File: src/rtl/pulse_sync_pkg.sv
// Shared types and defaults for the request/acknowledge pulse synchronizer.
package pulse_sync_pkg;

  typedef enum logic [0:0] {
    IDLE = 1'b0,
    WAIT = 1'b1
  } state_t;

  localparam int STAGES_DEF = 2;
  localparam int CNT_W_DEF  = 4;

endpackage

File: src/rtl/cdc_sync.sv
// Multi-flop level synchronizer for a single asynchronous bit.
module cdc_sync #(
  parameter int pSTAGES = 2
) (
  input  logic clk,
  input  logic rst_n,
  input  logic d,
  output logic q
);

  logic [pSTAGES-1:0] ff;

  always_ff @(posedge clk or negedge rst_n) begin
    if (!rst_n) ff <= '0;
    else        ff <= {ff[pSTAGES-2:0], d};
  end

  assign q = ff[pSTAGES-1];

endmodule

File: src/rtl/pulse_sync_tx.sv
// Sending half of a toggle handshake pulse synchronizer with a pending-event counter.
// Define PULSE_SYNC_TX_OVF_EN to compile in the ovf (dropped event) pulse.
module pulse_sync_tx
  import pulse_sync_pkg::*;
#(
  parameter int pSTAGES = STAGES_DEF,
  parameter int pCNT_W  = CNT_W_DEF
) (
  input  logic              clk,
  input  logic              rst_n,
  input  logic              pls_in,
  input  logic              ack_tgl,
  output logic              req_tgl,
  output logic              busy,
  output logic [pCNT_W-1:0] pend_cnt,
  output logic              ovf
);

  localparam logic [pCNT_W-1:0] CNT_MAX = '1;

  state_t state, state_nx;
  logic   ack_s, done, pend_nz, full;
  logic   issue, inc, dec, sat;

  cdc_sync #(.pSTAGES(pSTAGES)) u_ack_sync (
    .clk   (clk),
    .rst_n (rst_n),
    .d     (ack_tgl),
    .q     (ack_s)
  );

  assign done    = (ack_s == req_tgl);
  assign pend_nz = |pend_cnt;
  assign full    = (pend_cnt == CNT_MAX);

  // inc: pls_in goes into the counter; dec: a counted event is issued.
  // A pulse on an issuing cycle with an empty counter is consumed directly.
  always_comb begin
    state_nx = state;
    issue    = 1'b0;
    dec      = 1'b0;
    inc      = pls_in;
    case (state)
      IDLE: begin
        inc = pls_in & pend_nz;
        if (pls_in || pend_nz) begin
          issue    = 1'b1;
          dec      = pend_nz;
          state_nx = WAIT;
        end
      end
      WAIT: begin
        if (done) begin
          if (pend_nz || pls_in) begin
            issue = 1'b1;
            dec   = 1'b1;
          end else begin
            state_nx = IDLE;
          end
        end
      end
      default: state_nx = IDLE;
    endcase
  end

  assign sat = inc & ~dec & full;

  always_ff @(posedge clk or negedge rst_n) begin
    if (!rst_n) begin
      state    <= IDLE;
      req_tgl  <= 1'b0;
      pend_cnt <= '0;
    end else begin
      state <= state_nx;
      if (issue) req_tgl <= ~req_tgl;
      if (inc && !dec && !full)  pend_cnt <= pend_cnt + 1'b1;
      else if (dec && !inc)      pend_cnt <= pend_cnt - 1'b1;
    end
  end

`ifdef PULSE_SYNC_TX_OVF_EN
  always_ff @(posedge clk or negedge rst_n) begin
    if (!rst_n) ovf <= 1'b0;
    else        ovf <= sat;
  end
`else
  assign ovf = 1'b0;
`endif

  assign busy = (state == WAIT) | pend_nz;

endmodule
File: config.mk
export PLATFORM = ihp-sg13g2
export DESIGN_NAME = pulse_sync_tx
export DESIGN_NICKNAME = d
export VERILOG_FILES = /design/src/rtl/pulse_sync_pkg.sv /design/src/rtl/cdc_sync.sv /design/src/rtl/pulse_sync_tx.sv
export SDC_FILE = /design/constraint.sdc
export NUM_CORES = 1
export LEC_CHECK = 0
export BUFFER_PORTS_ARGS = -buffer_cell sg13g2_buf_1
export CAP_MARGIN = 20
export CORE_AREA = 20 20 83 86
export CTS_BUF_LIST = sg13g2_buf_16
export DETAILED_ROUTE_END_ITERATION = 10
export DIE_AREA = 0 0 103 106
export GPL_TIMING_DRIVEN = 0
export PLACE_DENSITY = 0.45
export SLEW_MARGIN = 0
export SYNTH_ARGS = -nofsm -noshare
export SYNTH_HDL_FRONTEND = slang
export SYNTH_SLANG_ARGS = --single-unit
File: constraint.sdc
create_clock -name clk -period 1.65 [get_ports clk]
set_clock_uncertainty 0.05 [all_clocks]
set_input_delay 0.495 -clock clk [delete_from_list [all_inputs] [get_ports clk]]
set_output_delay 0.495 -clock clk [all_outputs]
set_load 0.05 [all_outputs]
# After elaboration in Yosys (flattened, before gate mapping)
# Cells that the tools add are included.
op_classes:
  n_addsub: 2
  eq_ne: 2
  mux: 10
  bitwise: 4
  n_reduce_logical: 9
op_table:
  columns: ["cell", "count"]
  rows:
  - ["4-bit 2-to-1 mux", 2]
  - ["1-bit one-hot mux with 2 select lines", 3]
  - ["1-bit 2-to-1 mux", 5]
  - ["4-bit by 1-bit adder with 4-bit output (second input constant)", 1]
  - ["4-bit equality test (second input constant)", 1]
  - ["4-bit OR reduction", 1]
  - ["4-bit by 1-bit subtractor with 4-bit output (second input constant)", 1]
  - ["1-bit logical AND", 3]
  - ["1-bit zero test", 3]
  - ["1-bit inverter", 2]
  - ["2-bit nonzero test", 1]
  - ["1-bit bitwise AND", 1]
  - ["1-bit equality test", 1]
  - ["1-bit logical OR", 1]
  - ["1-bit bitwise OR", 1]
word_totals:
  ff_bits: 8
  input_bits: 4
  out_inout_bits: 7
  elab_cells: 31

# Depth between registers and ports, before layout
# Gate-level depths: netlist of run 1.
depth:
  depth_word: 9
  depth_mapped: 4
  ltp_nobuf: 4

# Cells and area by module
# A second synthesis of run 1 with hierarchy kept.
hier_totals:
  hier_cells: 49
  area_unflattened_um2: 785.6
modules_own_cells:
  columns: ["mod", "n_inst", "cells_each", "area_per_inst_um2", "seq_area_each_um2"]
  rows:
  - ["pulse_sync_tx", 1, 47, 687.7, 293.9]
  - ["cdc_sync", 1, 2, 98.0, 98.0]

# Worst setup path after synthesis of run 1
# OpenSTA, ideal clock, no wires.
synth_path:
  path_kind: "reg2out"
  from: "reg pend_cnt[0]"
  to: "out busy"
  arrival_time_ns: 0.896
  path_slack_ns: 0.209
  path_stages_with_launch: 4
  path_buffers: 0
  cell_sequence: "dfrbpq_1 or3_1 nor2_1 nand2b_1"
synth_via:
  elab_chain_cells: 2
synth_lines:
  columns: ["element", "line_no", "source"]
  rows:
  - ["start: declaration", "pulse_sync_tx.sv:15", "output logic [pCNT_W-1:0] pend_cnt,"]
  - ["start signal: assignment", "pulse_sync_tx.sv:76", "if (inc && !dec && !full) pend_cnt <= pend_cnt + 1'b1;"]
  - ["start signal: assignment", "pulse_sync_tx.sv:77", "else if (dec && !inc) pend_cnt <= pend_cnt - 1'b1;"]
  - ["4-bit OR reduction", "pulse_sync_tx.sv:33", "assign pend_nz = |pend_cnt;"]
  - ["1-bit bitwise OR", "pulse_sync_tx.sv:90", "assign busy = (state == WAIT) | pend_nz;"]
  - ["end: declaration", "pulse_sync_tx.sv:14", "output logic busy,"]
# No other way between the ends.

# Worst setup path after layout of run 1
# Same ends and word-level chain as after synthesis.

==> summary.txt, run 1 <==
Status -> complete, no violations
RSZ-0062 raised after global routing -> false
Hold Slack -> 154 ps
Mean Syn Cell Area -> 16.0 um^2
Utilization after layout -> 26.7%
Initial Util -> 20.8%
Cell Pwr Density -> 997 mW/mm^2
Final Hold Fails -> 0
Worst min-delay path startpoint -> u_ack_sync.ff[0]
Worst path buffer plus inverter count -> 2
Fin crit share -> 93.4%
VDD IR max -> 0.00383 V
Sequential cell area fraction in the yosys report -> 49.9%
Worst R2R Setup Slack -> 490 ps
Worst Path Max Fanout -> 8
Vias per inst -> 6.23
Vias in the first global route -> 456
Slowest Stage Delay on Critical Path -> 180 ps
Largest net degree at the start of global routing -> 9
Placed cell area -> 873 um^2
Worst reg2reg endpoint -> pend_cnt[2]
Final Cell Area -> 0.00101 mm^2
Core area -> 0.00377 mm^2
Cells after synthesis -> 49
Layout area overhead -> 28.4%
WL/cell -> 24.0 um
Die area -> 0.0109 mm^2
Yosys warning count -> 1
Combinational power share -> 29.7%
P_int -> 703 uW
Post-Syn Area -> 786 um^2
Detailed Route Iter0 Violations -> 17
Hold Path End -> u_ack_sync.ff[1]
Detail Placement HPWL -> 1.14 mm
Global-route wire length before repair -> 2.60 mm
Crit end category -> output pin
Hold path cells -> 0
FP Rows -> 16
Synth Register Bits -> 8
Ys flop type -> dfrbpq_1
Sw power -> 303 uW
H-tree depth -> 1
Arrival time of the worst setup path -> 1000 ps
Clk buf depth -> 2
N_taps -> 0
I/O Buffers -> 9
Worst-Margin Slew -> 250 ps
CP startpoint kind -> flip-flop
Reg2Reg Depth -> 4
CTS tree -> built
Post-synthesis net count -> 53
Post-route antenna net violation count -> 0
Setup TNS Final -> 0 ps
Slew headroom -> 90.0%
TritonCTS Buffers -> 3
Reg2reg start -> req_tgl
Final Setup Violations -> 0
WL final -> 1.54 mm
Slowest-stage cell, CP -> dfrbpq_1
DRC violations left -> 0
Share of cells above drive strength 1 -> 4.69%
Sw Ratio -> 30.2%
Minimum clock period -> 1540 ps
Sequential group share of total power -> 37.6%
Number of antenna diodes -> 0
Pins over their fanout limit -> 0
Chip height -> 106 um
Worst path top cell family by delay -> simple AND/OR/NAND/NOR gates
Clock latency at the later pin of the worst-skew pair -> 120 ps
NumNets Final -> 70
Clk pwr share -> 32.7%
Most used cell, CP -> buf_1
Wl on Metal2 -> 724 um
Yosys cell types -> 22
WL Metal3 -> 738 um
Post-cts resize count -> 0
Root Buffer -> buf_16
Num ports -> 11
Max-cap viol count -> 0
DR vias -> 399
Hold crit path type -> flip-flop to flip-flop
Routed Metal4 length -> 73 um
Clock Sink Count -> 8
GRT Util Overall -> 2.21%
CTS Hold Bufs -> 0
TritonRoute pass-1 iters -> 4
Slew Limit Fails -> 0
Die width -> 103 um
Grt ovf -> 0
Placer congestion estimate -> 0.484
CTS clk-pin slew, worst paths -> 20 ps
CP cell instances -> buf_1 > or3_1 > nor2_1 > nand2b_1 > buf_1
Max Freq -> 0.649 GHz
Leak -> 177 nW
Initial antenna violation count -> 0
Setup Buffers After CTS -> 0
Worst Path Required -> 1100 ps
Crit Path Class -> flip-flop to output pin
sequential cells by signal (all words and copies together) (netlist names):
| name | flops |
|---|---|
| u_ack_sync.ff | 2 |
| pend_cnt | 4 |
| req_tgl | 1 |
| state | 1 |
cell usage in the layout (no fill, tap or decap):
cell type	count
and4_1	1
or3_1	2
or2_1	2
a221oi_1	1
nor4_1	1
nand3b_1	1
inv_1	2
nor3_1	2
o21ai_1	3
nor2b_1	1
and2_1	3
and3_1	1
nand2_1	2
a21o_1	1
dfrbpq_1	8
xor2_1	2
nand4_1	1
tielo	1
nor2_1	4
nand2b_1	1
buf_16	3
buf_1	13
a21oi_1	8
kinds of logic after synthesis:
| logic type | Yosys count | share of synthesized area [%] |
|---|---|---|
| XOR/XNOR | 2 | 3.70 |
| AND/OR/NAND/NOR | 22 | 27.0 |
| AO/OA/AOI/OAI | 13 | 16.2 |
| other | 1 | 0.924 |
| flip-flops | 8 | 49.9 |
| buffers and inverters | 3 | 2.31 |
cell type report:
class,instances,area [um^2]
fill,272,2770
buffer,1,7.26
tie,1,7.26
multi-input combinational,37,368
clock buffer,3,136
inverter,2,10.9
timing repair buffer,12,87.1
sequential,8,392
metal layers:
layer / track usage (%) / part of all wire, % / vias to the layer above
Metal5: 0 / 0 / -
Metal4: 0 / 4.8 / 0
Metal3: 3.82 / 48 / 13
Metal2: 5.20 / 47 / 176
Metal1: - / - / 210
per-stage QoR:
step	setup WS [ps]	total power [mW]	instances
final	108	1.01	64
after global routing	21.6	1.05	64
after CTS	101	1.01	64
after detailed placement	232	0.679	61
after global placement	271	0.676	58
after floorplan	209	0.599	49
power by group through the flow:
stage	combinational, mW	clock (mW)	sequential [mW]
6_report	0.299	0.329	0.378
5_1_grt	0.332	0.338	0.384
4_1_cts	0.302	0.333	0.378
3_5_place_dp	0.301	0	0.379
3_3_place_gp	0.274	0	0.402
2_1_floorplan	0.146	0	0.454
Yosys cell counts, types with 2 or more instances:
cell type / instances / area (um^2)
o21ai_1: 3 / 27.2
nor3_1: 2 / 18.1
or3_1: 2 / 25.4
dfrbpq_1: 8 / 392
nor2_1: 4 / 29.0
and2_1: 3 / 27.2
nand2_1: 2 / 14.5
xor2_1: 2 / 29.0
a21oi_1: 8 / 72.6
inv_1: 2 / 10.9
or2_1: 2 / 18.1
worst max-delay path by stage:
stage | start | end | slack (ps) | depth (start not counted)
floorplan | pend_cnt[0] | busy | 210 | 3
global placement | pend_cnt[0] | busy | 270 | 4
finish | pend_cnt[0] | busy | 110 | 5
global route | pend_cnt[0] | busy | 20 | 5
CTS | pend_cnt[0] | busy | 100 | 5
detailed placement | pend_cnt[0] | busy | 230 | 5
No activity file was read; power rests on OpenSTA's default activity.
==> inputs of run 2 (changes only) <==
- CELL_PAD_IN_SITES_DETAIL_PLACEMENT: not set -> 1
- CELL_PAD_IN_SITES_GLOBAL_PLACEMENT: not set -> 1
- MAX_ROUTING_LAYER: not set -> Metal4
- PLACE_DENSITY: 0.45 -> 0.53
==> run 2 against run 1 <==
Effect of this change:
- global-route usage grew 0.80 points
- critical path depth is the same
- largest cell class unchanged
- clock power shrank 1%
==> summary.txt, run 2 (synthesized netlist as in run 1, its figures left out) <==
Reg area -> 392 um^2
Root Buffer -> buf_16
RSZ-0062 raised after global routing -> false
TritonCTS Buffers -> 3
Area occupied by multi-input gates -> 368 um^2
Fin crit share -> 91.7%
Chip height -> 106 um
Most common cell after layout, fill and taps aside -> buf_1
Power Total -> 1.00 mW
Crit path launch -> pend_cnt[0]
Clk buf depth -> 2
Crit end category -> output pin
Worst-Margin Slew -> 236 ps
Share of cells above drive strength 1 -> 6.25%
DRC violations left -> 0
Global-route wire length before repair -> 2.61 mm
Reg2reg start -> req_tgl
Number of antenna diodes -> 0
Cell Pwr Density -> 990 mW/mm^2
Final Cell Area -> 0.00101 mm^2
Die area -> 0.0109 mm^2
Minimum clock period -> 1510 ps
Slew Limit Fails -> 0
CP endpoint -> busy
Worst Path Required -> 1100 ps
Clock latency at the later pin of the worst-skew pair -> 120 ps
Layout area overhead -> 28.6%
Largest reg by FF count -> pend_cnt
Core area -> 0.00377 mm^2
Leak -> 174 nW
Pins over their fanout limit -> 0
Slowest-stage cell, CP -> dfrbpq_1
CP cell instances -> buf_1 > or3_1 > nor2_1 > nand2b_1 > buf_2
Max-cap viol count -> 0
Worst R2R Setup Slack -> 530 ps
Reg2Reg Depth -> 4
Die width -> 103 um
N_taps -> 0
Setup TNS Final -> 0 ps
Routed Metal4 length -> 8 um
Status -> complete, no violations
WL final -> 1.46 mm
Placer congestion estimate -> 0.577
Largest net degree at the start of global routing -> 9
CP startpoint kind -> flip-flop
Slew headroom -> 90.6%
Vias in the first global route -> 440
Worst reg2reg endpoint -> pend_cnt[2]
WL Metal3 -> 674 um
Arrival time of the worst setup path -> 970 ps
CTS clk-pin slew, worst paths -> 20 ps
Top Registers -> pend_cnt (4), u_ack_sync.ff (2)
Final Setup Violations -> 0
Detail Placement HPWL -> 1.19 mm
Pre-CTS WS -> 203 ps
H-tree depth -> 1
Crit Path Class -> flip-flop to output pin
Slowest Stage Delay on Critical Path -> 180 ps
Final cell count without fillers -> 64
Vias per inst -> 5.89
GRT Util Overall -> 3.00%
Initial antenna violation count -> 0
Max reg flops -> 4
Number of fill cells -> 280
DR vias -> 377
Num ports -> 11
Placed Instances -> 61
Grt ovf -> 0
Placed cell area -> 873 um^2
Initial Util -> 20.8%
Post-route antenna net violation count -> 0
Hold Slack -> 141 ps
Final Hold Fails -> 0
Worst Path Max Fanout -> 8
Clock Sink Count -> 8
Utilization after layout -> 26.8%
Max Freq -> 0.661 GHz
Most frequent cells in the layout -> buf_1, a21oi_1, dfrbpq_1
I/O Buffers -> 9
VDD IR max -> 0.00194 V
FP Rows -> 16
NumNets Final -> 70
CTS Hold Bufs -> 0
Hold crit path type -> flip-flop to flip-flop
Worst setup margin -> 138 ps
TritonRoute pass-1 iters -> 4
Detailed Route Iter0 Violations -> 25
CTS tree -> built
WL/cell -> 22.8 um
Wl on Metal2 -> 778 um
-- run 2: what timing repair did --
item / 4_1_cts / 5_1_grt
gates resized for setup: 0 / 1
setup buffers: 0 / 0
endpoints found under the setup margin: 0 / 1
-- run 2: how the worst min path moves through the flow --
stage / from / end / slack, ps / cells past startpoint
final: u_ack_sync.ff[0] / u_ack_sync.ff[1] / 140 / 0
after global routing: u_ack_sync.ff[0] / u_ack_sync.ff[1] / 150 / 0
after detailed placement: u_ack_sync.ff[0] / u_ack_sync.ff[1] / 140 / 0
after floorplan: u_ack_sync.ff[0] / u_ack_sync.ff[1] / 130 / 0
after global placement: u_ack_sync.ff[0] / u_ack_sync.ff[1] / 140 / 0
after CTS: u_ack_sync.ff[0] / u_ack_sync.ff[1] / 140 / 0
-- run 2: critical path: cells and delay by family, from the launching register on --
| family | cells | cell delay, ps |
|---|---|---|
| AND/OR/NAND/NOR | 3 | 380 |
| buffers and inverters | 2 | 280 |
| flip-flops | 1 | 180 |
-- run 2: cell type report --
| cell class | instances | share of cell area [%] |
|---|---|---|
| tie | 1 | 0.718 |
| sequential | 8 | 38.8 |
| multi-input combinational | 37 | 36.4 |
| inverter | 2 | 1.08 |
| timing repair buffer | 12 | 8.80 |
| clock buffer | 3 | 13.5 |
| buffer | 1 | 0.718 |
-- run 2: report_power, final --
group          total [mW]  switching (mW)  internal [mW]
Clock               0.325          0.0616          0.264
Combinational       0.298           0.198         0.0998
Sequential          0.377          0.0364          0.340
-- run 2: metal layers --
| metal | vias up | global-route usage [%] | share of wire [%] |
|---|---|---|---|
| Metal1 | 211 | - | - |
| Metal2 | 164 | 5.43 | 53 |
| Metal3 | 2 | 3.42 | 46 |
| Metal4 | 0 | 0 | 0.55 |
| Metal5 | - | - | 0 |
==> inputs of run 3 (changes only) <==
- SETUP_SLACK_MARGIN: not set -> 0.3
- SLEW_MARGIN: 0 -> not set
==> run 3 against run 2 <==
Effect of this change:
- critical path depth is the same
- non-clock buffer count grew 5
- register-to-register slack lost 30 ps
- fmax grew 12%
- count of clock-buffer cells in the layout is the same
- design area grew 11%
- worst setup slack gained 170 ps
- first-iteration DRC count grew 40%
- via count grew 6.1%
- final cell count grew 9.4%
- largest power group unchanged
- sequential share of layout area shrank 3.3 points
==> summary.txt, run 3 (synthesized netlist as in run 1, its figures left out) <==
TritonCTS Buffers -> 3
Most used cell, CP -> buf_8
Setup TNS Final -> 0 ps
Crit Path Class -> flip-flop to output pin
NumNets Final -> 75
Placed Instances -> 61
Largest reg by FF count -> pend_cnt
Slowest Stage Delay on Critical Path -> 180 ps
Clk buf depth -> 2
I/O Buffers -> 9
Top Registers -> pend_cnt (4), u_ack_sync.ff (2)
DR vias -> 400
Global-route wire length before repair -> 2.76 mm
Max reg flops -> 4
Core area -> 0.00377 mm^2
Slowest-stage cell, CP -> dfrbpq_2
Wl on Metal2 -> 968 um
Vias in the first global route -> 435
Root Buffer -> buf_16
DRC violations left -> 0
GRT Util Overall -> 3.36%
Number of antenna diodes -> 0
Worst Path Required -> 1100 ps
Routed Metal4 length -> 0 um
Arrival time of the worst setup path -> 800 ps
Placed cell area -> 882 um^2
Status -> complete, no violations
Detail Placement HPWL -> 1.22 mm
Worst-Margin Slew -> 244 ps
CTS clk-pin slew, worst paths -> 20 ps
Layout area overhead -> 42.7%
TritonRoute pass-1 iters -> 4
Worst setup margin -> 305 ps
Post-route antenna net violation count -> 0
Fin crit share -> 81.5%
Share of cells above drive strength 1 -> 17.1%
Final Cell Area -> 0.00112 mm^2
WL Metal3 -> 669 um
N_taps -> 0
CP cell instances -> buf_8 > or3_1 > nor2_2 > nand2b_1 > buf_8
Largest net degree at the start of global routing -> 9
Detailed Route Iter0 Violations -> 35
Most frequent cells in the layout -> buf_1, a21oi_1, dfrbpq_1
Final cell count without fillers -> 70
Max Freq -> 0.743 GHz
Hold Slack -> 143 ps
Power Total -> 1.09 mW
FP Rows -> 16
H-tree depth -> 1
Final Hold Fails -> 0
Initial antenna violation count -> 0
CTS tree -> built
RSZ-0062 raised after global routing -> true
Worst Path Max Fanout -> 2
CP startpoint kind -> flip-flop
Pins over their fanout limit -> 0
Slew Limit Fails -> 0
Pre-CTS WS -> 248 ps
Hold crit path type -> flip-flop to flip-flop
CTS Hold Bufs -> 0
Initial Util -> 20.8%
Most common cell after layout, fill and taps aside -> buf_1
Final Setup Violations -> 0
WL final -> 1.64 mm
Crit end category -> output pin
Grt ovf -> 0
Cell Pwr Density -> 975 mW/mm^2
Placer congestion estimate -> 0.595
Die width -> 103 um
Max-cap viol count -> 0
VDD IR max -> 0.00489 V
Clock Sink Count -> 8
Worst R2R Setup Slack -> 500 ps
Clock latency at the later pin of the worst-skew pair -> 120 ps
WL/cell -> 23.4 um
Vias per inst -> 5.71
Minimum clock period -> 1350 ps
Leak -> 167 nW
Chip height -> 106 um
Num ports -> 11
Utilization after layout -> 29.7%
Die area -> 0.0109 mm^2
Slew headroom -> 90.3%
[run 3: power breakdown]
part | switching [mW] | internal, mW | total [mW]
Clock | 0.0668 | 0.266 | 0.333
Combinational | 0.218 | 0.157 | 0.375
Sequential | 0.0410 | 0.344 | 0.385
Total | 0.326 | 0.767 | 1.09
[run 3: worst max-delay path, delay by kind of cell, from the launching register on]
kind	cells	cell delay, ps
flops	1	180
buf+inv	2	170
simple gates	3	330
[run 3: per-layer routing]
| layer | vias up | share of wire, % | GRT usage, % |
|---|---|---|---|
| Metal5 | - | 0 | - |
| Metal4 | 0 | 0 | 0 |
| Metal3 | 0 | 41 | 3.09 |
| Metal2 | 178 | 59 | 7.08 |
| Metal1 | 222 | - | - |
[run 3: cell type report]
cell class                      instances  area, um^2
Sequential cell                         8         397
Fill cell                             277        2650
Inverter                                2        10.9
Tie cell                                1        7.26
Multi-Input combinational cell         37         383
Buffer                                  1        7.26
Clock buffer                            3         136
Timing Repair Buffer                   17         174
Clock inverter                          1        5.44
[run 3: final timing paths]
path | from | endpoint | cells after the start
setup / recovery | pend_cnt[1] | busy | 5
max in group asynchronous | rst_n | pend_cnt[1] | 1
hold / removal | u_ack_sync.ff[0] | u_ack_sync.ff[1] | 0
min in group asynchronous | rst_n | pend_cnt[0] | 1
setup reg to reg | pend_cnt[1] | pend_cnt[2] | 6
hold reg to reg | u_ack_sync.ff[0] | u_ack_sync.ff[1] | 0
[run 3: timing repair]
action / CTS / global route
pin swaps: 1 / 0
setup buffers: 5 / 0
endpoints found under the setup margin: 1 / 3
gates resized for setup: 9 / 2
